The PDK used here is IHP SG13G2 with a modified .lib file: the timing, capacitance and power values were changed, while the .lef, .gds and wire RC files are unchanged. All results below are for the modified .lib, and differ from what the original PDK gives.

===== config.mk =====
export PLATFORM = ihp-sg13g2
export DESIGN_NAME = mem_arbiter
export DESIGN_NICKNAME = d
export VERILOG_FILES = /design/src/rtl/mem_arbiter.sv
export SDC_FILE = /design/constraint.sdc
export NUM_CORES = 1
export LEC_CHECK = 0
export ABC_CLOCK_PERIOD_IN_PS = 1100
export BUFFER_PORTS_ARGS = -buffer_cell sg13g2_buf_2
export CAP_MARGIN = 20
export CORE_ASPECT_RATIO = 2
export CORE_MARGIN = 35
export CORE_UTILIZATION = 46
export DETAILED_ROUTE_END_ITERATION = 6
export HOLD_SLACK_MARGIN = 0.05
export LIB_FILES = /design/modified/sg13g2_stdcell_typ_1p20V_25C.lib
export PLACE_DENSITY = 0.94
export SLEW_MARGIN = 0
export SYNTH_ARGS = -nofsm -noshare
export SYNTH_HDL_FRONTEND = slang
export SYNTH_SLANG_ARGS = --single-unit

===== constraint.sdc =====
create_clock -name clk -period 1.1 [get_ports clk]
set_clock_uncertainty 0.1 [all_clocks]
set_input_delay 0.165 -clock clk [delete_from_list [all_inputs] [get_ports clk]]
set_output_delay 0.165 -clock clk [all_outputs]
set_load 0.005 [all_outputs]

===== src/rtl/mem_arbiter.sv =====
// Two-port arbiter in front of a single-port sync-write/async-read memory.
// One grant per cycle (round-robin or fixed priority), registered response one cycle later.
module mem_arbiter #(
    parameter int AW         = 10,
    parameter int DW         = 32,
    parameter int FIXED_PRIO = 0
) (
    input  logic          clk,
    input  logic          rst,
    input  logic          p0_req_valid,
    output logic          p0_req_ready,
    input  logic          p0_req_we,
    input  logic [AW-1:0] p0_req_addr,
    input  logic [DW-1:0] p0_req_wdata,
    output logic          p0_rsp_valid,
    output logic [DW-1:0] p0_rsp_rdata,
    input  logic          p1_req_valid,
    output logic          p1_req_ready,
    input  logic          p1_req_we,
    input  logic [AW-1:0] p1_req_addr,
    input  logic [DW-1:0] p1_req_wdata,
    output logic          p1_rsp_valid,
    output logic [DW-1:0] p1_rsp_rdata,
    output logic          mem_we,
    output logic [AW-1:0] mem_addr,
    output logic [DW-1:0] mem_wdata,
    input  logic [DW-1:0] mem_rdata
);

    logic          r_last_grant;
    logic          r_rsp_port;
    logic          r_rsp_pending;
    logic          r_rsp_is_write;
    logic [DW-1:0] r_rsp_data;

    logic          w_grant_valid;
    logic          w_grant_port;
    logic [1:0]    w_req_valid;
    logic [1:0]    w_req_we;
    logic [1:0]    w_ready;
    logic [1:0]    w_rsp_valid;
    logic [AW-1:0] w_req_addr  [2];
    logic [DW-1:0] w_req_wdata [2];
    logic [DW-1:0] w_rsp_rdata [2];

    assign w_req_valid    = {p1_req_valid, p0_req_valid};
    assign w_req_we       = {p1_req_we, p0_req_we};
    assign w_req_addr[0]  = p0_req_addr;
    assign w_req_addr[1]  = p1_req_addr;
    assign w_req_wdata[0] = p0_req_wdata;
    assign w_req_wdata[1] = p1_req_wdata;

    // Contest goes to the port that did not win last time unless port 0 is pinned.
    always_comb begin
        w_grant_valid = 1'b0;
        w_grant_port  = 1'b0;
        if (!rst) begin
            if (&w_req_valid) begin
                w_grant_valid = 1'b1;
                w_grant_port  = (FIXED_PRIO != 0) ? 1'b0 : ~r_last_grant;
            end else if (w_req_valid[0]) begin
                w_grant_valid = 1'b1;
                w_grant_port  = 1'b0;
            end else if (w_req_valid[1]) begin
                w_grant_valid = 1'b1;
                w_grant_port  = 1'b1;
            end
        end
    end

    // With no grant the port select stays 0, so the memory sees port 0's inputs.
    assign mem_we    = w_grant_valid && w_req_we[w_grant_port];
    assign mem_addr  = w_req_addr[w_grant_port];
    assign mem_wdata = w_req_wdata[w_grant_port];

    genvar gi;
    generate
        for (gi = 0; gi < 2; gi++) begin : g_port
            assign w_ready[gi]     = w_grant_valid && (w_grant_port == 1'(gi));
            assign w_rsp_valid[gi] = r_rsp_pending && (r_rsp_port == 1'(gi));
            assign w_rsp_rdata[gi] = (w_rsp_valid[gi] && !r_rsp_is_write) ? r_rsp_data : '0;
        end
    endgenerate

    assign p0_req_ready = w_ready[0];
    assign p1_req_ready = w_ready[1];
    assign p0_rsp_valid = w_rsp_valid[0];
    assign p1_rsp_valid = w_rsp_valid[1];
    assign p0_rsp_rdata = w_rsp_rdata[0];
    assign p1_rsp_rdata = w_rsp_rdata[1];

    // Read data is captured from the async memory in the grant cycle.
    always_ff @(posedge clk) begin
        if (rst) begin
            r_last_grant   <= 1'b1;
            r_rsp_port     <= 1'b0;
            r_rsp_pending  <= 1'b0;
            r_rsp_is_write <= 1'b0;
            r_rsp_data     <= '0;
        end else begin
            r_rsp_pending <= w_grant_valid;
            if (w_grant_valid) begin
                r_last_grant   <= w_grant_port;
                r_rsp_port     <= w_grant_port;
                r_rsp_is_write <= w_req_we[w_grant_port];
                r_rsp_data     <= w_req_we[w_grant_port] ? '0 : mem_rdata;
            end
        end
    end

endmodule


===== ihp-sg13g2_excerpts/config.mk =====
# From ihp-sg13g2/config.mk (excerpt)
# A value set with ?= is a default, which the design's own settings replace.
export DONT_USE_CELLS += \
sg13g2_lgcp_1 \
sg13g2_sighold \
sg13g2_slgcp_1 \
sg13g2_dfrbp_2
export CORE_MARGIN ?= 17.5
export PLACE_DENSITY ?= 0.65
export MIN_ROUTING_LAYER    ?= Metal2
export MAX_ROUTING_LAYER    ?= Metal5

===== ihp-sg13g2_excerpts/tech.lef =====
# From ihp-sg13g2/lef/sg13g2_tech.lef (excerpt)
LAYER Metal2
  TYPE ROUTING ;
  DIRECTION VERTICAL ;
  PITCH 0.48 ;
  WIDTH 0.20 ;
END Metal2
LAYER Metal3
  TYPE ROUTING ;
  DIRECTION HORIZONTAL ;
  PITCH 0.42 ;
  WIDTH 0.20 ;
END Metal3
LAYER Metal4
  TYPE ROUTING ;
  DIRECTION VERTICAL ;
  PITCH 0.48 ;
  WIDTH 0.20 ;
END Metal4
LAYER Metal5
  TYPE ROUTING ;
  DIRECTION HORIZONTAL ;
  PITCH 0.42 ;
  WIDTH 0.20 ;
END Metal5
# From ihp-sg13g2/lef/sg13g2_stdcell.lef (excerpt)
SITE CoreSite
  CLASS CORE ;
  SIZE 0.48 BY 3.78 ;
END CoreSite

===== ihp-sg13g2_excerpts/setRC.tcl =====
# From ihp-sg13g2/setRC.tcl (excerpt)
# kohm/um and pF/um, for estimates until the routed wires are extracted.
set_layer_rc -layer Metal2 -resistance 2.53519E-03 -capacitance 1.69121E-04
set_layer_rc -layer Metal3 -resistance 1.54329E-03 -capacitance 1.82832E-04
set_layer_rc -layer Metal4 -resistance 6.31424E-04 -capacitance 1.66454E-04
set_layer_rc -layer Metal5 -resistance 6.84051E-04 -capacitance 8.57431E-05
set_wire_rc -signal -resistance 2.07259E-03 -capacitance 1.73072E-04
set_wire_rc -clock -resistance 2.48603E-03 -capacitance 1.44812E-04

===== ihp-sg13g2_excerpts/modified/cells.lib =====
/* Modified .lib (not the original IHP SG13G2 values) */
/* An excerpt, not the whole library; the values are the modified ones that the flow read. It holds,
   for a selection of cell families, the type with the most total area after synthesis of the first
   run. It also covers part of the worst setup path after synthesis of the first run. Delay tables
   are given for some arcs of that path, cut to the rows and columns near its slews and loads. Where
   several tables fit an arc's edges, the slowest sets its delay; tables that set no delay on this
   path are left out. The other tables are samples, cut to their first index points. Everything else
   is left out. */
/* /design/modified/sg13g2_stdcell_typ_1p20V_25C.lib (modified) */
library (sg13g2_stdcell_typ_1p20V_25C) {
  delay_model : table_lookup;
  capacitive_load_unit (1,pf);
  leakage_power_unit : "1pW";
  time_unit : "1ns";
  voltage_unit : "1V";
  input_threshold_pct_fall : 50;
  input_threshold_pct_rise : 50;
  nom_voltage : 1.2;
  output_threshold_pct_fall : 50;
  output_threshold_pct_rise : 50;
  slew_lower_threshold_pct_fall : 20;
  slew_lower_threshold_pct_rise : 20;
  slew_upper_threshold_pct_fall : 80;
  slew_upper_threshold_pct_rise : 80;
  power_lut_template (POWER_7x7ds1) {
    variable_1 : input_transition_time;
    variable_2 : total_output_net_capacitance;
  }
  lu_table_template (TIMING_DELAY_7x7ds1) {
    variable_1 : input_net_transition;
    variable_2 : total_output_net_capacitance;
  }
  power_lut_template (passive_POWER_7x1ds1) {
    variable_1 : input_transition_time;
  }
  cell (sg13g2_and2_1) {
    area : 9.072;
    cell_leakage_power : 141.738;
    pin (X) {
      direction : "output";
      function : "(A*B)";
      timing () {
        related_pin : "A";
        timing_sense : positive_unate;
        timing_type : combinational;
        cell_rise (TIMING_DELAY_7x7ds1) {
          index_1 ("0.0186, 0.0966, 0.174");
          index_2 ("0.001, 0.0234");
          values ( \
            "0.0444193, 0.0905049", \
            "0.0659864, 0.112724", \
            "0.0801394, 0.127431" \
          );
        }
      }
    }
    pin (A) {
      direction : "input";
      capacitance : 0.00233916;
      rise_capacitance : 0.00234082;
      fall_capacitance : 0.00233748;
    }
    pin (B) {
      direction : "input";
      capacitance : 0.00233323;
      rise_capacitance : 0.00238234;
      fall_capacitance : 0.00228412;
    }
  }
  cell (sg13g2_buf_16) {
    area : 45.36;
    cell_leakage_power : 2590.68;
    pin (X) {
      direction : "output";
      function : "A";
      timing () {
        related_pin : "A";
        timing_sense : positive_unate;
        timing_type : combinational;
        cell_fall (TIMING_DELAY_7x7ds1) {
          index_1 ("0.0186, 0.0966");
          index_2 ("0.001, 0.3744");
          values ( \
            "0.0473422, 0.09717", \
            "0.0751177, 0.125916" \
          );
        }
      }
    }
    pin (A) {
      direction : "input";
      capacitance : 0.0208009;
      rise_capacitance : 0.0211497;
      fall_capacitance : 0.0204521;
    }
  }
  cell (sg13g2_buf_8) {
    area : 23.5872;
    pin (X) {
      direction : "output";
      function : "A";
      timing () {
        related_pin : "A";
        timing_sense : positive_unate;
        timing_type : combinational;
        cell_fall (TIMING_DELAY_7x7ds1) {
          index_1 ("0.0186, 0.0966");
          index_2 ("0.001, 0.1872, 0.312");
          values ( \
            "0.0472806, 0.096438, 0.123227", \
            "0.0751485, 0.125213, 0.152047" \
          );
        }
      }
    }
    pin (A) {
      direction : "input";
      capacitance : 0.0104503;
      rise_capacitance : 0.0106248;
      fall_capacitance : 0.0102757;
    }
  }
  cell (sg13g2_dfrbpq_1) {
    area : 48.9888;
    cell_leakage_power : 954.665;
    pin (Q) {
      direction : "output";
      function : "IQ";
      timing () {
        related_pin : "CLK";
        timing_sense : non_unate;
        timing_type : rising_edge;
        cell_rise (TIMING_DELAY_7x7ds1) {
          index_1 ("0.0186, 0.0966, 0.174");
          index_2 ("0.001, 0.0234");
          values ( \
            "0.0969134, 0.137365", \
            "0.120207, 0.161015", \
            "0.136122, 0.176855" \
          );
        }
      }
    }
    pin (CLK) {
      direction : "input";
      capacitance : 0.00376676;
      rise_capacitance : 0.00403832;
      fall_capacitance : 0.00344995;
      internal_power () {
        rise_power (passive_POWER_7x1ds1) {
          index_1 ("0.0186, 0.0966");
          values ( \
            "0.0144713, 0.0139653" \
          );
        }
      }
    }
    pin (D) {
      direction : "input";
      capacitance : 0.00193068;
      rise_capacitance : 0.00191696;
      fall_capacitance : 0.00194442;
    }
    pin (RESET_B) {
      direction : "input";
      capacitance : 0.00691786;
      rise_capacitance : 0.00693136;
      fall_capacitance : 0.0069066;
    }
    ff (IQ,IQN) {
      clear : "RESET_B'";
      clocked_on : "CLK";
      next_state : "D";
    }
  }
  cell (sg13g2_inv_2) {
    area : 7.2576;
    cell_leakage_power : 156.185;
    pin (Y) {
      direction : "output";
      function : "!(A)";
      timing () {
        related_pin : "A";
        timing_sense : negative_unate;
        timing_type : combinational;
        cell_rise (TIMING_DELAY_7x7ds1) {
          index_1 ("0.0186, 0.0966");
          index_2 ("0.001, 0.0468, 0.078");
          values ( \
            "0.0107291, 0.0505813, 0.0765294", \
            "0.0201981, 0.0760296, 0.103018" \
          );
        }
      }
    }
    pin (A) {
      direction : "input";
      capacitance : 0.00595862;
      rise_capacitance : 0.00606522;
      fall_capacitance : 0.00585202;
    }
  }
  cell (sg13g2_mux2_1) {
    area : 18.144;
    cell_leakage_power : 246.339;
    pin (X) {
      direction : "output";
      function : "(!S*A0)+(S*A1)";
      timing () {
        related_pin : "S";
        timing_sense : negative_unate;
        timing_type : combinational;
        when : "(A0 * !A1)";
        cell_rise (TIMING_DELAY_7x7ds1) {
          index_1 ("0.0186, 0.0966");
          index_2 ("0.001, 0.0234, 0.039");
          values ( \
            "0.0658703, 0.105338, 0.130238", \
            "0.0848519, 0.124379, 0.149286" \
          );
        }
      }
      internal_power () {
        related_pin : "S";
        rise_power (POWER_7x7ds1) {
          index_1 ("0.0186, 0.0966");
          index_2 ("0.001, 0.0234, 0.039");
          values ( \
            "0.00853216, 0.00888993, 0.00891578", \
            "0.0084463, 0.00878593, 0.00884082" \
          );
        }
      }
    }
    pin (A0) {
      direction : "input";
      capacitance : 0.0030308;
      rise_capacitance : 0.00307708;
      fall_capacitance : 0.00298451;
    }
    pin (A1) {
      direction : "input";
      capacitance : 0.00314422;
      rise_capacitance : 0.00319032;
      fall_capacitance : 0.00309813;
    }
    pin (S) {
      direction : "input";
      capacitance : 0.00550484;
      rise_capacitance : 0.00555528;
      fall_capacitance : 0.00545439;
    }
  }
  cell (sg13g2_nand2_2) {
    area : 10.8864;
    pin (Y) {
      direction : "output";
      function : "!(A*B)";
      timing () {
        related_pin : "B";
        timing_sense : negative_unate;
        timing_type : combinational;
        cell_rise (TIMING_DELAY_7x7ds1) {
          index_1 ("0.0186, 0.0966");
          index_2 ("0.001, 0.0468");
          values ( \
            "0.0206747, 0.0758727", \
            "0.0409691, 0.112143" \
          );
        }
      }
    }
    pin (A) {
      direction : "input";
      capacitance : 0.00676586;
      rise_capacitance : 0.00687791;
      fall_capacitance : 0.00665383;
    }
    pin (B) {
      direction : "input";
      capacitance : 0.00691289;
      rise_capacitance : 0.0072023;
      fall_capacitance : 0.00662348;
    }
  }
  cell (sg13g2_nand3_1) {
    area : 9.072;
    pin (Y) {
      direction : "output";
      function : "!(A*B*C)";
      timing () {
        related_pin : "C";
        timing_sense : negative_unate;
        timing_type : combinational;
        cell_fall (TIMING_DELAY_7x7ds1) {
          index_1 ("0.0186, 0.0966, 0.174");
          index_2 ("0.001, 0.0234");
          values ( \
            "0.0480069, 0.161711", \
            "0.06963, 0.187961", \
            "0.0839068, 0.210154" \
          );
        }
      }
    }
    pin (A) {
      direction : "input";
      capacitance : 0.00348452;
      rise_capacitance : 0.00352805;
      fall_capacitance : 0.003441;
    }
    pin (B) {
      direction : "input";
      capacitance : 0.00364148;
      rise_capacitance : 0.00376904;
      fall_capacitance : 0.00351392;
    }
    pin (C) {
      direction : "input";
      capacitance : 0.0036048;
      rise_capacitance : 0.0037513;
      fall_capacitance : 0.00345829;
    }
  }
  cell (sg13g2_nand4_1) {
    area : 10.8864;
    cell_leakage_power : 184.975;
    pin (Y) {
      direction : "output";
      function : "!(A*B*C*D)";
      internal_power () {
        related_pin : "D";
        rise_power (POWER_7x7ds1) {
          index_1 ("0.0186, 0.0966, 0.174");
          index_2 ("0.001, 0.0234");
          values ( \
            "0.0022943, 0.00225745", \
            "0.00209554, 0.00217567", \
            "0.00211779, 0.00212096" \
          );
        }
      }
    }
    pin (A) {
      direction : "input";
      capacitance : 0.00347395;
      rise_capacitance : 0.00351199;
      fall_capacitance : 0.00343589;
    }
    pin (B) {
      direction : "input";
      capacitance : 0.00364251;
      rise_capacitance : 0.00375945;
      fall_capacitance : 0.00352556;
    }
    pin (C) {
      direction : "input";
      capacitance : 0.00366517;
      rise_capacitance : 0.00379749;
      fall_capacitance : 0.00353286;
    }
    pin (D) {
      direction : "input";
      capacitance : 0.0036292;
      rise_capacitance : 0.00377674;
      fall_capacitance : 0.00348168;
    }
  }
  cell (sg13g2_nor2b_1) {
    area : 9.072;
    cell_leakage_power : 227.952;
    pin (Y) {
      direction : "output";
      function : "!(A+!B_N)";
      timing () {
        related_pin : "A";
        timing_sense : negative_unate;
        timing_type : combinational;
        cell_rise (TIMING_DELAY_7x7ds1) {
          index_1 ("0.0186, 0.0966, 0.174");
          index_2 ("0.001, 0.0234, 0.039");
          values ( \
            "0.0229593, 0.109257, 0.167866", \
            "0.0378652, 0.132184, 0.190868", \
            "0.0459006, 0.153921, 0.213531" \
          );
        }
      }
    }
    pin (A) {
      direction : "input";
      capacitance : 0.00344971;
      rise_capacitance : 0.00353691;
      fall_capacitance : 0.0033625;
    }
    pin (B_N) {
      direction : "input";
      capacitance : 0.0026738;
      rise_capacitance : 0.00270943;
      fall_capacitance : 0.00263817;
    }
  }
  cell (sg13g2_o21ai_1) {
    area : 9.072;
    cell_leakage_power : 126.64;
    pin (Y) {
      direction : "output";
      function : "!((A1+A2)*B1)";
      timing () {
        related_pin : "A1";
        timing_sense : negative_unate;
        timing_type : combinational;
        cell_rise (TIMING_DELAY_7x7ds1) {
          index_1 ("0.0186, 0.0966, 0.174");
          index_2 ("0.001, 0.0234, 0.039");
          values ( \
            "0.0427786, 0.143121, 0.21183", \
            "0.0610229, 0.16386, 0.23275", \
            "0.0728858, 0.18161, 0.250751" \
          );
        }
      }
    }
    pin (A1) {
      direction : "input";
      capacitance : 0.003911;
      rise_capacitance : 0.00401845;
      fall_capacitance : 0.00380355;
    }
    pin (A2) {
      direction : "input";
      capacitance : 0.0038751;
      rise_capacitance : 0.00409195;
      fall_capacitance : 0.00365825;
    }
    pin (B1) {
      direction : "input";
      capacitance : 0.00372317;
      rise_capacitance : 0.00382756;
      fall_capacitance : 0.00361878;
    }
  }
  cell (sg13g2_tiehi) {
    area : 7.2576;
    cell_leakage_power : 80.7119;
    pin (L_HI) {
      direction : "output";
      function : "1";
    }
  }
}

# results with the modified .lib
# Yosys cells after proc, flatten, opt, wreduce, memory -nomap -nowiden
# Index checks and enable logic that the tools add are counted.
dict set report classes {
  bitwise 4
  n_lt_le_gt_ge 2
  n_mux 18
  reduce_logical 9
}
# op count
set ops {}
lappend ops {{two-way mux 32 bit} 6}
lappend ops {{two-way mux 10 bit} 3}
lappend ops {{two-way mux 1 bit} 9}
lappend ops {{logical AND 1 bit} 7}
lappend ops {{inverter 1 bit} 3}
lappend ops {{greater-or-equal comparator 2 bit, second input constant} 1}
lappend ops {{less-than comparator 1 x 2 -> 1 bit, second input constant} 1}
lappend ops {{inverter 1 -> 2 bit} 1}
lappend ops {{AND reduction 2 bit} 1}
lappend ops {{zero test 1 bit} 1}
dict set report word_totals {
  inputBits 122
  output_inout_bits 111
  word_cells 38
  ff_bits 36
}

# Longest topological paths before layout
# Gate-level depths: netlist of the first run.
dict set report logic_depth {
  depth_word 8
  mapped_depth 7
  ltp_nobuf 3
}

# Worst setup path before layout of the first run
# Ideal clock, no wire load.
dict set report synth_timing {
  kind {input -> output}
  startpoint {in p0_req_valid}
  endpoint {out mem_addr[2]}
  path_slack_ns 0.200
  arrival_ns 0.635
  stages 7
  n_path_buf 4
  cell_sequence {buf_8 > nand2_2 > buf_8 > nand3_1 > buf_8 > buf_16 > mux2_1}
}
dict set report synth_between {
  elab_chain_len 7
  elab_cells_between_ends 8
}
# element line_no
set synth_rtl {}
lappend synth_rtl {{start, declared} 10} ;# input logic p0_req_valid,
lappend synth_rtl {{two-way mux 1 bit or AND reduction 2 bit (tied branches)} {61, 58}}
lappend synth_rtl {{two-way mux 1 bit (*)} 58} ;# if (&w_req_valid) begin
lappend synth_rtl {{two-way mux 1 bit (*)} 57} ;# if (!rst) begin
lappend synth_rtl {{inverter 1 -> 2 bit (not written as such) (*)} 73} ;# assign mem_addr = w_req_addr[w_grant_port];
lappend synth_rtl {{two-way mux 10 bit (not written as such) (*) (3 in series)} 73}
lappend synth_rtl {{end, declared} 25} ;# output logic [AW-1:0] mem_addr,
# Every way passes the cells marked *; elsewhere a longest branch is shown, timed or not. The select of a mux whose other input is x is not followed.

# Worst setup path after layout of the first run
dict set report layout_timing {
  startpoint {reg r_last_grant}
  endpoint {out mem_wdata[24]}
}
dict set report layout_between {
  elab_chain_len 7
}
# element line_no
set layout_rtl {}
lappend layout_rtl {{start, declared} 30} ;# logic r_last_grant;
lappend layout_rtl {{start signal, assigned} 103} ;# r_last_grant <= w_grant_port;
lappend layout_rtl {{inverter 1 bit} 60} ;# w_grant_port = (FIXED_PRIO != 0) ? 1'b0 : ~r_last_grant;
lappend layout_rtl {{two-way mux 1 bit} 58}
lappend layout_rtl {{two-way mux 1 bit} 57}
lappend layout_rtl {{inverter 1 -> 2 bit (not written as such)} 74} ;# assign mem_wdata = w_req_wdata[w_grant_port];
lappend layout_rtl {{two-way mux 32 bit (not written as such) (3 in series)} 74}
lappend layout_rtl {{end, declared} 26} ;# output logic [DW-1:0] mem_wdata,
# Every way passes these cells. The select of a mux whose other input is x is not followed.

# Cells and area after synthesis of the first run, for the excerpt's cell types
# cell_type count area_um2
set synth_cells_by_type {}
lappend synth_cells_by_type {dfrbpq_1 36 1763.6}
lappend synth_cells_by_type {mux2_1 42 762.0}
lappend synth_cells_by_type {nand4_1 66 718.5}
lappend synth_cells_by_type {nor2b_1 67 607.8}
lappend synth_cells_by_type {and2_1 65 589.7}
lappend synth_cells_by_type {nand3_1 34 308.4}
lappend synth_cells_by_type {buf_16 4 181.4}
lappend synth_cells_by_type {buf_8 3 70.8}
lappend synth_cells_by_type {nand2_2 1 10.9}
lappend synth_cells_by_type {o21ai_1 1 9.1}
lappend synth_cells_by_type {inv_2 1 7.3}
lappend synth_cells_by_type {tiehi 1 7.3}
lappend synth_cells_by_type {{other types (9)} 84 653.2}
lappend synth_cells_by_type {total 405 5690.0}

# Slew, load and delay along the worst setup path after synthesis of the first run
# Ideal clock, no wire load.
dict set report synth_path_start {
  kind {input -> output}
  input_arrival_ns 0.1650
}
# cell_type arc edges input_transition_ns fanout load_cap_pF cell_delay_ns
set synth_arcs {}
lappend synth_arcs {buf_8 {A to X} {fall to fall} 0.0000 10 0.0356 0.0497}
lappend synth_arcs {nand2_2 {B to Y} {fall to rise} 0.0212 1 0.0106 0.0331}
lappend synth_arcs {buf_8 {A to X} {rise to rise} 0.0296 8 0.0287 0.0540}
lappend synth_arcs {nand3_1 {C to Y} {rise to fall} 0.0212 1 0.0103 0.0959}
lappend synth_arcs {buf_8 {A to X} {fall to fall} 0.0919 8 0.1036 0.1010}
lappend synth_arcs {buf_16 {A to X} {fall to fall} 0.0414 10 0.0545 0.0627}
lappend synth_arcs {mux2_1 {S to X} {fall to rise} 0.0201 1 0.0050 0.0733}
dict set report synth_path_end {
  arrival_ns 0.6347
  t_required_ns 0.8350
  path_slack_ns 0.2003
}

# results with the modified .lib
==> metrics.md, run 1 <==
| Metric | Value |
|---|---|
| Setup crit end kind | `primary output` |
| CTS Buffer Depth | `2` |
| Pin count of the biggest net entering global routing | `9` |
| Commonest non-fill, non-tap cell in the layout | `buf_2` |
| # DRC | `0` |
| Reg clk slew, reported paths | `~0.020 ns` |
| Synth warnings | `1` |
| # IOs | `roughly 230` |
| Critical path arrival | `0.78 ns` |
| Post-DP HPWL | `21.0 mm` |
| Worst EP required | `0.83 ns` |
| Total number of vias | `around 4,000` |
| Total Wirelength | `23.5 mm` |
| Min setup slack post-route | `0.0542 ns` |
| Routed Antenna Nets | `0` |
| Final hold slack | `0.117 ns` |
| F_max | `about 960 MHz` |
| First-pass GRT wire length | `32.2 mm` |
| Hold Crit Class | `input port to flip-flop` |
| Vias per cell | `5.72` |
| Max Slew Vio Count | `0` |
| Mapped Avg Cell Area | `14.0 µm²` |
| Gr usage total | `0.0918` |
| Die Span Y | `227 µm` |
| Initial antenna violation count | `0` |
| Initial DRC count | `roughly 280` |
| Synthesis-to-layout area growth | `45.6%` |
| Area of the multi-input gates | `3330 µm²` |
| Peak supply drop | `0.0147 V` |
| Worst Setup Path Type | `flip-flop to primary output` |
| Max_cap viols | `0` |
| Hold worst-path end | `r_rsp_data[7]$_SDFFE_PP0P_` |
| Gpl congestion | `0.679` |
| Pre-CTS WS | `0.0385 ns` |
| Well Taps | `0` |
| Leakage | `0.436 µW` |
| Power density over the cells | `509 nW/µm²` |
| Syn Inst Count | `just over 400` |
| Sequential power share | `0.586` |
| Hold path depth | `3` |
| Core area | `~12,000 µm²` |
| CTS tree | `built` |
| Startpoint types | `flip-flop` |
| Post-CTS setup buffer count | `0` |
| Sequential Area | `1760 µm²` |
| RSZ-0062 raised after global routing | `false` |
| Tcrit/Tclk final | `0.951` |
| Vias in the first global route | `3,787` |
| R2R Path End | `r_rsp_data[3]$_SDFFE_PP0P_` |
| HP Start | `p0_req_valid` |
| Tightest Pin Transition | `0.176 ns` |
| Post-synthesis register bit count | `36` |
| Slew Limit Headroom | `0.930` |
| Most frequent cells in the layout | `buf_2, nand4_1, and2_1` |
| H-tree levels | `3` |
| Depth of the most critical reg-to-reg path | `6` |
| Finish-stage setup viols | `0` |
| Fin crit period | `1.05 ns` |
| Row cnt | `40` |
| Total negative setup slack | `0 ns` |
| Fraction of layout cells with a size suffix above 1 | `0.372` |
| Layout Nets | `821` |
| Die ar. | `33,800 µm²` |
| Crit path max fanout | `8` |
| Initial Util | `0.481` |
| Clock power frac | `0.237` |
| Port bufs | `232` |
| Sequential area share after synthesis | `0.310` |
| Sw frac | `0.207` |
| Status | `completed` |
| Reg-to-reg startpoint | `r_last_grant$_SDFFE_PP1P_` |
| Psw | `873 µW` |
| Reg2reg setup slack | `0.14 ns` |
| Die W | `between 100 and 150 µm` |
| # diodes | `0` |
| WL/cell | `33.6 µm` |
| CTS root buffer | `buf_8` |
| Pint | `approximately 3300 µW` |
| Combinational cell fraction of total power | `0.177` |
| Clock sinks | `36` |
| Count of cell types in the netlist | `21` |
| Synth Cell Area | `approximately 5700 µm²` |
| Fin. Hold Viols | `0` |
| Global route overflow | `0` |
| Worst-skew pair later-pin latency | `0.13 ns` |
| Cts bufs inserted | `9` |
| Max-fanout violation count | `0` |
| Fillers | `588` |
| Initial DRT Pass Iterations | `4` |
-- cell usage after synthesis, drive strengths merged --
master	n	area, µm²
nor2	2	14.5
nand2b	1	9.07
nand4	66	719
tiehi	1	7.26
nand2	38	279
o21ai	1	9.07
mux2	42	762
nor3	1	9.07
dfrbpq	36	1760
and3	1	12.7
nand3	34	308
inv	2	12.7
and2	65	590
nor2b	67	608
buf	48	586
-- power groups by stage --
stage | registers, µW | logic, µW | clock network [µW]
floorplan | 2470 | 422 | 0
global placement | 2480 | 698 | 0
detailed placement | 2480 | 728 | 0
CTS | 2470 | 734 | 1010
global route | 2480 | 802 | 1070
finish | 2470 | 744 | 998
-- flip-flops by register name (all words and copies together) (netlist names) --
| register | flops |
|---|---|
| r_rsp_port | 1 |
| r_rsp_data | 32 |
| r_rsp_is_write | 1 |
| r_rsp_pending | 1 |
| r_last_grant | 1 |
-- repair_timing --
action                                 CTS  global route
setup endpoints to repair               29            16
gates resized for setup                  2             3
hold buffers                             1             0
gates cloned                             0             0
endpoints found under the hold margin    1             0
-- per-stage QoR --
| stage | util | total power, µW | std cells | area [µm²] |
|---|---|---|---|---|
| 2_1_floorplan | - | 2890 | 440 | 5940 |
| 3_3_place_gp | 0.674 | 3180 | 687 | 7980 |
| 3_5_place_dp | 0.674 | 3210 | 687 | 7980 |
| 4_1_cts | 0.699 | 4220 | 701 | 8270 |
| 5_1_grt | 0.700 | 4350 | 701 | 8280 |
| 6_report | 0.700 | 4210 | 701 | 8280 |
-- cell families after synthesis --
logic type      after synthesis  share of synthesized area
mux                          42                      0.134
other cells                   1                    0.00128
flops                        36                      0.310
simple gates                275                      0.448
compound gates                1                    0.00159
buf+inv                      50                      0.105
-- how the worst max path moves through the flow --
stage                                         start                    endpoint  slack (ns)
after CTS                 r_last_grant$_SDFFE_PP1P_                 mem_addr[7]        0.02
after global placement                 p0_req_valid                 mem_addr[2]        0.09
after floorplan                        p0_req_valid                 mem_addr[2]        0.20
after detailed placement               p0_req_valid  r_rsp_data[3]$_SDFFE_PP0P_        0.04
after global routing        r_rsp_port$_SDFFE_PP0P_             p1_rsp_rdata[3]       0.005
final                     r_last_grant$_SDFFE_PP1P_               mem_wdata[24]        0.05
-- layer usage --
metal / global-route usage / wire, µm
Metal5: 0 / 35
Metal4: 0.00502 / 1500
Metal3: 0.162 / 12100
Metal2: 0.204 / 9880
-- critical path, cell delays in order, from the launching register on --
cell and delay [ns]:
dfrbpq_1 0.13, nand2_2 0.06, nand3_1 0.06, buf_4 0.10, buf_1 0.12, mux2_1 0.11, buf_2 0.06
-- cell type report --
cell class                      count  area share
Multi-Input combinational cell    318       0.402
Timing Repair Buffer              296       0.319
Sequential cell                    36       0.213
Clock buffer                       13      0.0326
Tie cell                           36      0.0315
Inverter                            2     0.00153
Power figures use the tool's default switching activity.
==> run 2, diff against run 1 <==
--- a/config.mk
+++ b/config.mk
@@ -8,14 +8,14 @@
 export ABC_CLOCK_PERIOD_IN_PS = 1100
 export BUFFER_PORTS_ARGS = -buffer_cell sg13g2_buf_2
 export CAP_MARGIN = 20
-export CORE_ASPECT_RATIO = 2
+export CORE_ASPECT_RATIO = 1.75
 export CORE_MARGIN = 35
 export CORE_UTILIZATION = 46
 export DETAILED_ROUTE_END_ITERATION = 6
 export HOLD_SLACK_MARGIN = 0.05
 export LIB_FILES = /design/modified/sg13g2_stdcell_typ_1p20V_25C.lib
 export PLACE_DENSITY = 0.94
-export SLEW_MARGIN = 0
+export SLEW_MARGIN = 40
 export SYNTH_ARGS = -nofsm -noshare
 export SYNTH_HDL_FRONTEND = slang
 export SYNTH_SLANG_ARGS = --single-unit
# results with the modified .lib
==> run 2 against run 1 <==
Net effect:
- worst hold slack worse by 0.016 ns
- sequential share of layout area grew 0.12 points
- via count is 0.77% lower
- critical endpoint is now mem_wdata[4]
- count of clock-buffer cells in the layout unchanged
- maximum frequency fell by 1.9%
- combinational power is 1% lower
- largest power group unchanged
==> metrics.md, run 2 (synthesis results as in run 1) <==
| Metric | Value |
|---|---|
| Gpl congestion | `0.676 (-0.31%)` |
| Min setup slack post-route | `0.0340 ns (-0.0202 ns)` |
| Initial DRC count | `216 (-23%)` |
| Port bufs | `232 (unchanged)` |
| Routed Antenna Nets | `0 (unchanged)` |
| Power density over the cells | `511 nW/µm² (+0.42%)` |
| RSZ-0062 raised after global routing | `true` |
| Initial DRT Pass Iterations | `5 (+1)` |
| CP max-delay cell | `buf_1` |
| Cts bufs inserted | `9 (unchanged)` |
| Biggest register | `r_rsp_data` |
| # DRC | `0 (unchanged)` |
| Max_cap viols | `0 (unchanged)` |
| Reg clk slew, reported paths | `0.02 ns (about the same)` |
| Tightest Pin Transition | `0.186 ns (+0.0102 ns)` |
| Slew Limit Headroom | `0.926 (-0.00408)` |
| CTS root buffer | `buf_8` |
| Max Slew Vio Count | `0 (unchanged)` |
| CTS Buffer Depth | `2 (unchanged)` |
| Startpoint types | `flip-flop` |
| Cell total after placement | `686 (-0.15%)` |
| Total Wirelength | `22.9 mm (-2.8%)` |
| Synthesis-to-layout area growth | `44.7%` |
| Pre-CTS WS | `-0.00848 ns (-0.0470 ns)` |
| CTS tree | `built` |
| Post-CTS setup buffer count | `0 (unchanged)` |
| Worst EP required | `0.83 ns (about the same)` |
| Setup crit end kind | `primary output` |
| Max-fanout violation count | `0 (unchanged)` |
| Worst-skew pair later-pin latency | `0.13 ns (about the same)` |
| Clock sinks | `36 (unchanged)` |
| Leakage | `0.463 µW (+6.2%)` |
| Fin. Hold Viols | `0 (unchanged)` |
| Layout Nets | `820 (-0.12%)` |
| Gr usage total | `0.0877 (-0.00404)` |
| Most frequent cells in the layout | `buf_2, nand4_1, and2_1, nor2b_1, buf_1` |
| # IOs | `233 (unchanged)` |
| Fraction of layout cells with a size suffix above 1 | `0.370 (-0.00233)` |
| Final cell count without fillers | `700 (-0.14%)` |
| First-pass GRT wire length | `31.1 mm (-3.4%)` |
| Post-DP HPWL | `20.1 mm (-4.2%)` |
| Crit-path leading delay family | `buffers and inverters` |
| Status | `completed` |
| Initial Util | `0.472 (-0.00940)` |
| Commonest non-fill, non-tap cell in the layout | `buf_2` |
| Die Span Y | `217 µm (-4.5%)` |
| WL/cell | `32.7 µm (-2.6%)` |
| Worst Setup Path Type | `flip-flop to primary output` |
| Final core utilization | `0.683 (-0.0176)` |
| Total negative setup slack | `0 ns (unchanged)` |
| CP max stage delay | `0.17 ns (+0.04 ns)` |
| WP buf/inv | `3 (unchanged)` |
| Final hold slack | `0.101 ns (-0.0155 ns)` |
| Global route overflow | `0 (unchanged)` |
| Pin count of the biggest net entering global routing | `9 (unchanged)` |
| Peak supply drop | `0.00994 V (-33%)` |
| F_max | `938 MHz (-1.9%)` |
| Core area | `12,100 µm² (+2.0%)` |
| Die ar. | `33,500 µm² (-0.98%)` |
| Crit path max fanout | `8 (unchanged)` |
| Row cnt | `38 (-5.0%)` |
| H-tree levels | `3 (unchanged)` |
| CP Cell Sequence | `nand2_2 -> nand3_1 -> buf_4 -> buf_1 -> mux2_1 -> buf_2` |
| Max FFs per register | `32 (unchanged)` |
| Fin crit period | `1.07 ns (+0.0202 ns)` |
| Tcrit/Tclk final | `0.969 (+0.0183)` |
| Vias in the first global route | `3,704 (-2.2%)` |
| # diodes | `0 (unchanged)` |
| Initial antenna violation count | `0 (unchanged)` |
| Hold Crit Class | `input port to flip-flop` |
| Total number of vias | `3,978 (-0.77%)` |
| Critical path arrival | `0.80 ns (+0.02 ns)` |
| Finish-stage setup viols | `0 (unchanged)` |
| Vias per cell | `5.68 (-0.63%)` |
| Well Taps | `0 (unchanged)` |
| Die W | `154 µm (+3.7%)` |
-- run 2: path summary, 6_finish.rpt --
check                                                from                           to  slack (ns)  cells past startpoint
worst max-delay path            r_last_grant$_SDFFE_PP1P_                 mem_wdata[4]        0.03                      6
worst min-delay path                         p0_req_valid     r_rsp_pending$_SDFF_PP0_        0.10                      3
worst max register to register  r_last_grant$_SDFFE_PP1P_  r_rsp_data[23]$_SDFFE_PP0P_        0.18                      6
worst min register to register    r_rsp_port$_SDFFE_PP0P_      r_rsp_port$_SDFFE_PP0P_        0.11                      2
-- run 2: per-stage QoR --
| step | total power (µW) | instance area [µm²] |
|---|---|---|
| 2_1_floorplan | 2890 | 5940 |
| 3_3_place_gp | 3170 | 7920 |
| 3_5_place_dp | 3200 | 7930 |
| 4_1_cts | 4210 | 8230 |
| 5_1_grt | 4340 | 8240 |
| 6_report | 4210 | 8240 |
-- run 2: routing by layer --
layer | up-vias | part of all wire | global-route usage | routed length [µm]
Metal5 | - | 0.00013 | 0 | 3
Metal4 | 2 | 0.051 | 0.00326 | 1170
Metal3 | 208 | 0.52 | 0.159 | 11900
Metal2 | 1793 | 0.43 | 0.192 | 9770
Metal1 | 1975 | - | - | -
-- run 2: area by class of cell --
| type | instances | area [µm²] |
|---|---|---|
| timing repair buffer | 295 | 2600 |
| fill | 593 | 3830 |
| tie | 36 | 261 |
| clock buffer | 13 | 270 |
| sequential | 36 | 1760 |
| inverter | 2 | 12.7 |
| multi-input combinational | 318 | 3330 |
-- run 2: timing repair --
action	4_1_cts	5_1_grt
setup endpoints to repair	24	40
gates resized for setup	3	3
hold endpoints to repair	1	0
pin swaps	0	0
hold buffers	1	0
-- run 2: power breakdown --
part	internal, µW	total [µW]	switching, µW
logic	347	736	389
clock network	550	1000	451
registers	2440	2470	32.9
-- run 2: worst reg2reg max path, stage delays in order, from the launching register on --
cell	delay, ns
dfrbpq_1	0.12
nand2_2	0.04
buf_1	0.13
buf_1	0.12
buf_1	0.15
nand4_1	0.12
nand3_1	0.06
==> run 3, diff against run 2 <==
==> constraint.sdc (replaced) <==
create_clock -name clk -period 1.1 [get_ports clk]
set_clock_uncertainty 0.1 [all_clocks]
set_input_delay 0.165 -clock clk [delete_from_list [all_inputs] [get_ports clk]]
set_output_delay 0.165 -clock clk [all_outputs]
set_load 0.01 [all_outputs]
# results with the modified .lib
==> run 3 against run 2 <==
Net effect:
- global-route usage rose by 0.23 points
- sequential power is essentially flat
- sequential share of layout area fell by 0.099 points
- worst hold slack gained 0.0072 ns
- final cell count up 0.43%
- count of clock-buffer cells in the layout did not move
- core utilization grew 0.32 points
- via count up 2.1%
- worst setup slack gained 0.030 ns
- wire length increased by 2.0%
- clock power about the same
- register-to-register slack lost 0.07 ns
- largest power group unchanged
- highest routed layer is now Metal4
==> metrics.md, run 3 (synthesis results as in run 1) <==
| Metric | Value |
|---|---|
| Slew Limit Headroom | `0.938 (+0.0123)` |
| Worst Setup Path Type | `flip-flop to primary output` |
| Cts bufs inserted | `9 (unchanged)` |
| Synthesis-to-layout area growth | `45.4%` |
| WL/cell | `33.2 µm (+1.6%)` |
| Max-fanout violation count | `0 (unchanged)` |
| Core area | `12,100 µm² (unchanged)` |
| Reg clk slew, reported paths | `0.02 ns (about the same)` |
| Final cell count without fillers | `703 (+0.43%)` |
| Vias in the first global route | `3,770 (+1.8%)` |
| Max_cap viols | `0 (unchanged)` |
| Power density over the cells | `512 nW/µm² (+0.28%)` |
| Tcrit/Tclk final | `0.942 (-0.0272)` |
| Total Wirelength | `23.3 mm (+2.0%)` |
| Initial DRT Pass Iterations | `4 (-1)` |
| Status | `completed` |
| RSZ-0062 raised after global routing | `false` |
| First-pass GRT wire length | `32.1 mm (+3.0%)` |
| Finish-stage setup viols | `0 (unchanged)` |
| Worst-skew pair later-pin latency | `0.13 ns (about the same)` |
| Initial DRC count | `291 (+35%)` |
| Initial Util | `0.472 (unchanged)` |
| Hold Crit Class | `flip-flop to flip-flop` |
| Port bufs | `232 (unchanged)` |
| Die Span Y | `217 µm (unchanged)` |
| Well Taps | `0 (unchanged)` |
| Commonest non-fill, non-tap cell in the layout | `buf_2` |
| Setup crit end kind | `primary output` |
| Fraction of layout cells with a size suffix above 1 | `0.377 (+0.00696)` |
| Crit path max fanout | `8 (unchanged)` |
| Max FFs per register | `32 (unchanged)` |
| Die W | `154 µm (unchanged)` |
| Total negative setup slack | `0 ns (unchanged)` |
| Startpoint types | `flip-flop` |
| # DRC | `0 (unchanged)` |
| CP Cell Sequence | `nand2_2 -> nand3_1 -> buf_2 -> buf_2 -> buf_4 -> mux2_1 -> buf_2` |
| Cell total after placement | `687 (+0.15%)` |
| Row cnt | `38 (unchanged)` |
| Most used cell, CP | `buf_2` |
| Tightest Pin Transition | `0.155 ns (-0.0309 ns)` |
| Die ar. | `33,500 µm² (unchanged)` |
| Post-DP HPWL | `20.7 mm (+3.0%)` |
| Vias per cell | `5.78 (+1.7%)` |
| H-tree levels | `3 (unchanged)` |
| Gr usage total | `0.0900 (+0.00230)` |
| Biggest register | `r_rsp_data` |
| Leakage | `0.458 µW (-1.2%)` |
| # diodes | `0 (unchanged)` |
| Peak supply drop | `0.00506 V (-49%)` |
| Max Slew Vio Count | `0 (unchanged)` |
| CTS root buffer | `buf_8` |
| Critical path arrival | `0.77 ns (-0.03 ns)` |
| Total number of vias | `4,063 (+2.1%)` |
| Fin. Hold Viols | `0 (unchanged)` |
| CTS Buffer Depth | `2 (unchanged)` |
| Layout Nets | `823 (+0.37%)` |
| F_max | `965 MHz (+2.9%)` |
| Most frequent cells in the layout | `buf_2, nand4_1, and2_1, nor2b_1, buf_1` |
| Gpl congestion | `0.676 (about the same)` |
| Fin crit period | `1.04 ns (-0.0299 ns)` |
| Pin count of the biggest net entering global routing | `9 (unchanged)` |
| Worst EP required | `0.83 ns (about the same)` |
| CP max stage delay | `0.13 ns (-0.04 ns)` |
| # IOs | `233 (unchanged)` |
| Fillers | `605 (+2.0%)` |
| Global route overflow | `0 (unchanged)` |
| Initial antenna violation count | `0 (unchanged)` |
| CP max-delay cell | `dfrbpq_1` |
| Routed Antenna Nets | `0 (unchanged)` |
| Clock sinks | `36 (unchanged)` |
| CTS tree | `built` |
-- run 3: cell count changes in the layout (fill, tap and decap cells not counted) --
cell	before	now
buf_1	52	49
buf_2	240	245
buf_4	6	7
-- run 3: where the power goes --
part / internal (µW) / total [µW] / switching [µW]
Clock: 550 / 996 / 446
Sequential: 2440 / 2470 / 32.9
Combinational: 351 / 773 / 421
Total: 3340 / 4240 / 900
-- run 3: timing repair --
| item | CTS | global route |
|---|---|---|
| endpoints found under the setup margin | 24 | 48 |
| hold buffers | 1 | 0 |
| pin swaps | 0 | 1 |
| gates resized for setup | 3 | 8 |
| hold endpoints to repair | 1 | 0 |
| setup buffers | 0 | 2 |
-- run 3: cell type report --
cell class                 instances  area (µm²)  area share
multi-input combinational        318        3330       0.402
timing repair buffer             298        2640       0.319
sequential                        36        1760       0.213
clock buffer                      13         270      0.0327
tie                               36         261      0.0316
inverter                           2        12.7     0.00154
-- run 3: through the flow --
stage	area, µm²	power [µW]	setup slack, ns	hold WS, ns	util
2_1_floorplan	5940	2920	0.192	0.0870	-
3_3_place_gp	7930	3200	0.0946	0.101	0.657
3_5_place_dp	7940	3230	0.0168	0.104	0.658
4_1_cts	8230	4230	0.00800	0.109	0.682
5_1_grt	8270	4360	0.00756	0.126	0.686
6_report	8270	4240	0.0639	0.109	0.686
-- run 3: worst max-delay path: cells and delay by family (launching register included) --
kind | cells | cell delay [ns]
buffers and inverters | 4 | 0.30
multiplexers | 1 | 0.10
AND/OR/NAND/NOR | 2 | 0.11
flip-flops | 1 | 0.13
-- run 3: path summary, 6_finish.rpt --
kind	start	endpoint	slack [ns]	cells after the start
setup / recovery	r_last_grant$_SDFFE_PP1P_	mem_wdata[25]	0.06	7
hold / removal	r_rsp_port$_SDFFE_PP0P_	r_rsp_port$_SDFFE_PP0P_	0.11	2
setup reg to reg	r_last_grant$_SDFFE_PP1P_	r_rsp_data[15]$_SDFFE_PP0P_	0.11	6
hold reg to reg	r_rsp_port$_SDFFE_PP0P_	r_rsp_port$_SDFFE_PP0P_	0.11	2
-- run 3: per-layer routing --
layer / track usage / wire (µm) / vias up
Metal5: 0 / 0 / -
Metal4: 0.00300 / 1410 / 0
Metal3: 0.160 / 12000 / 226
Metal2: 0.201 / 9940 / 1856
Metal1: - / - / 1981
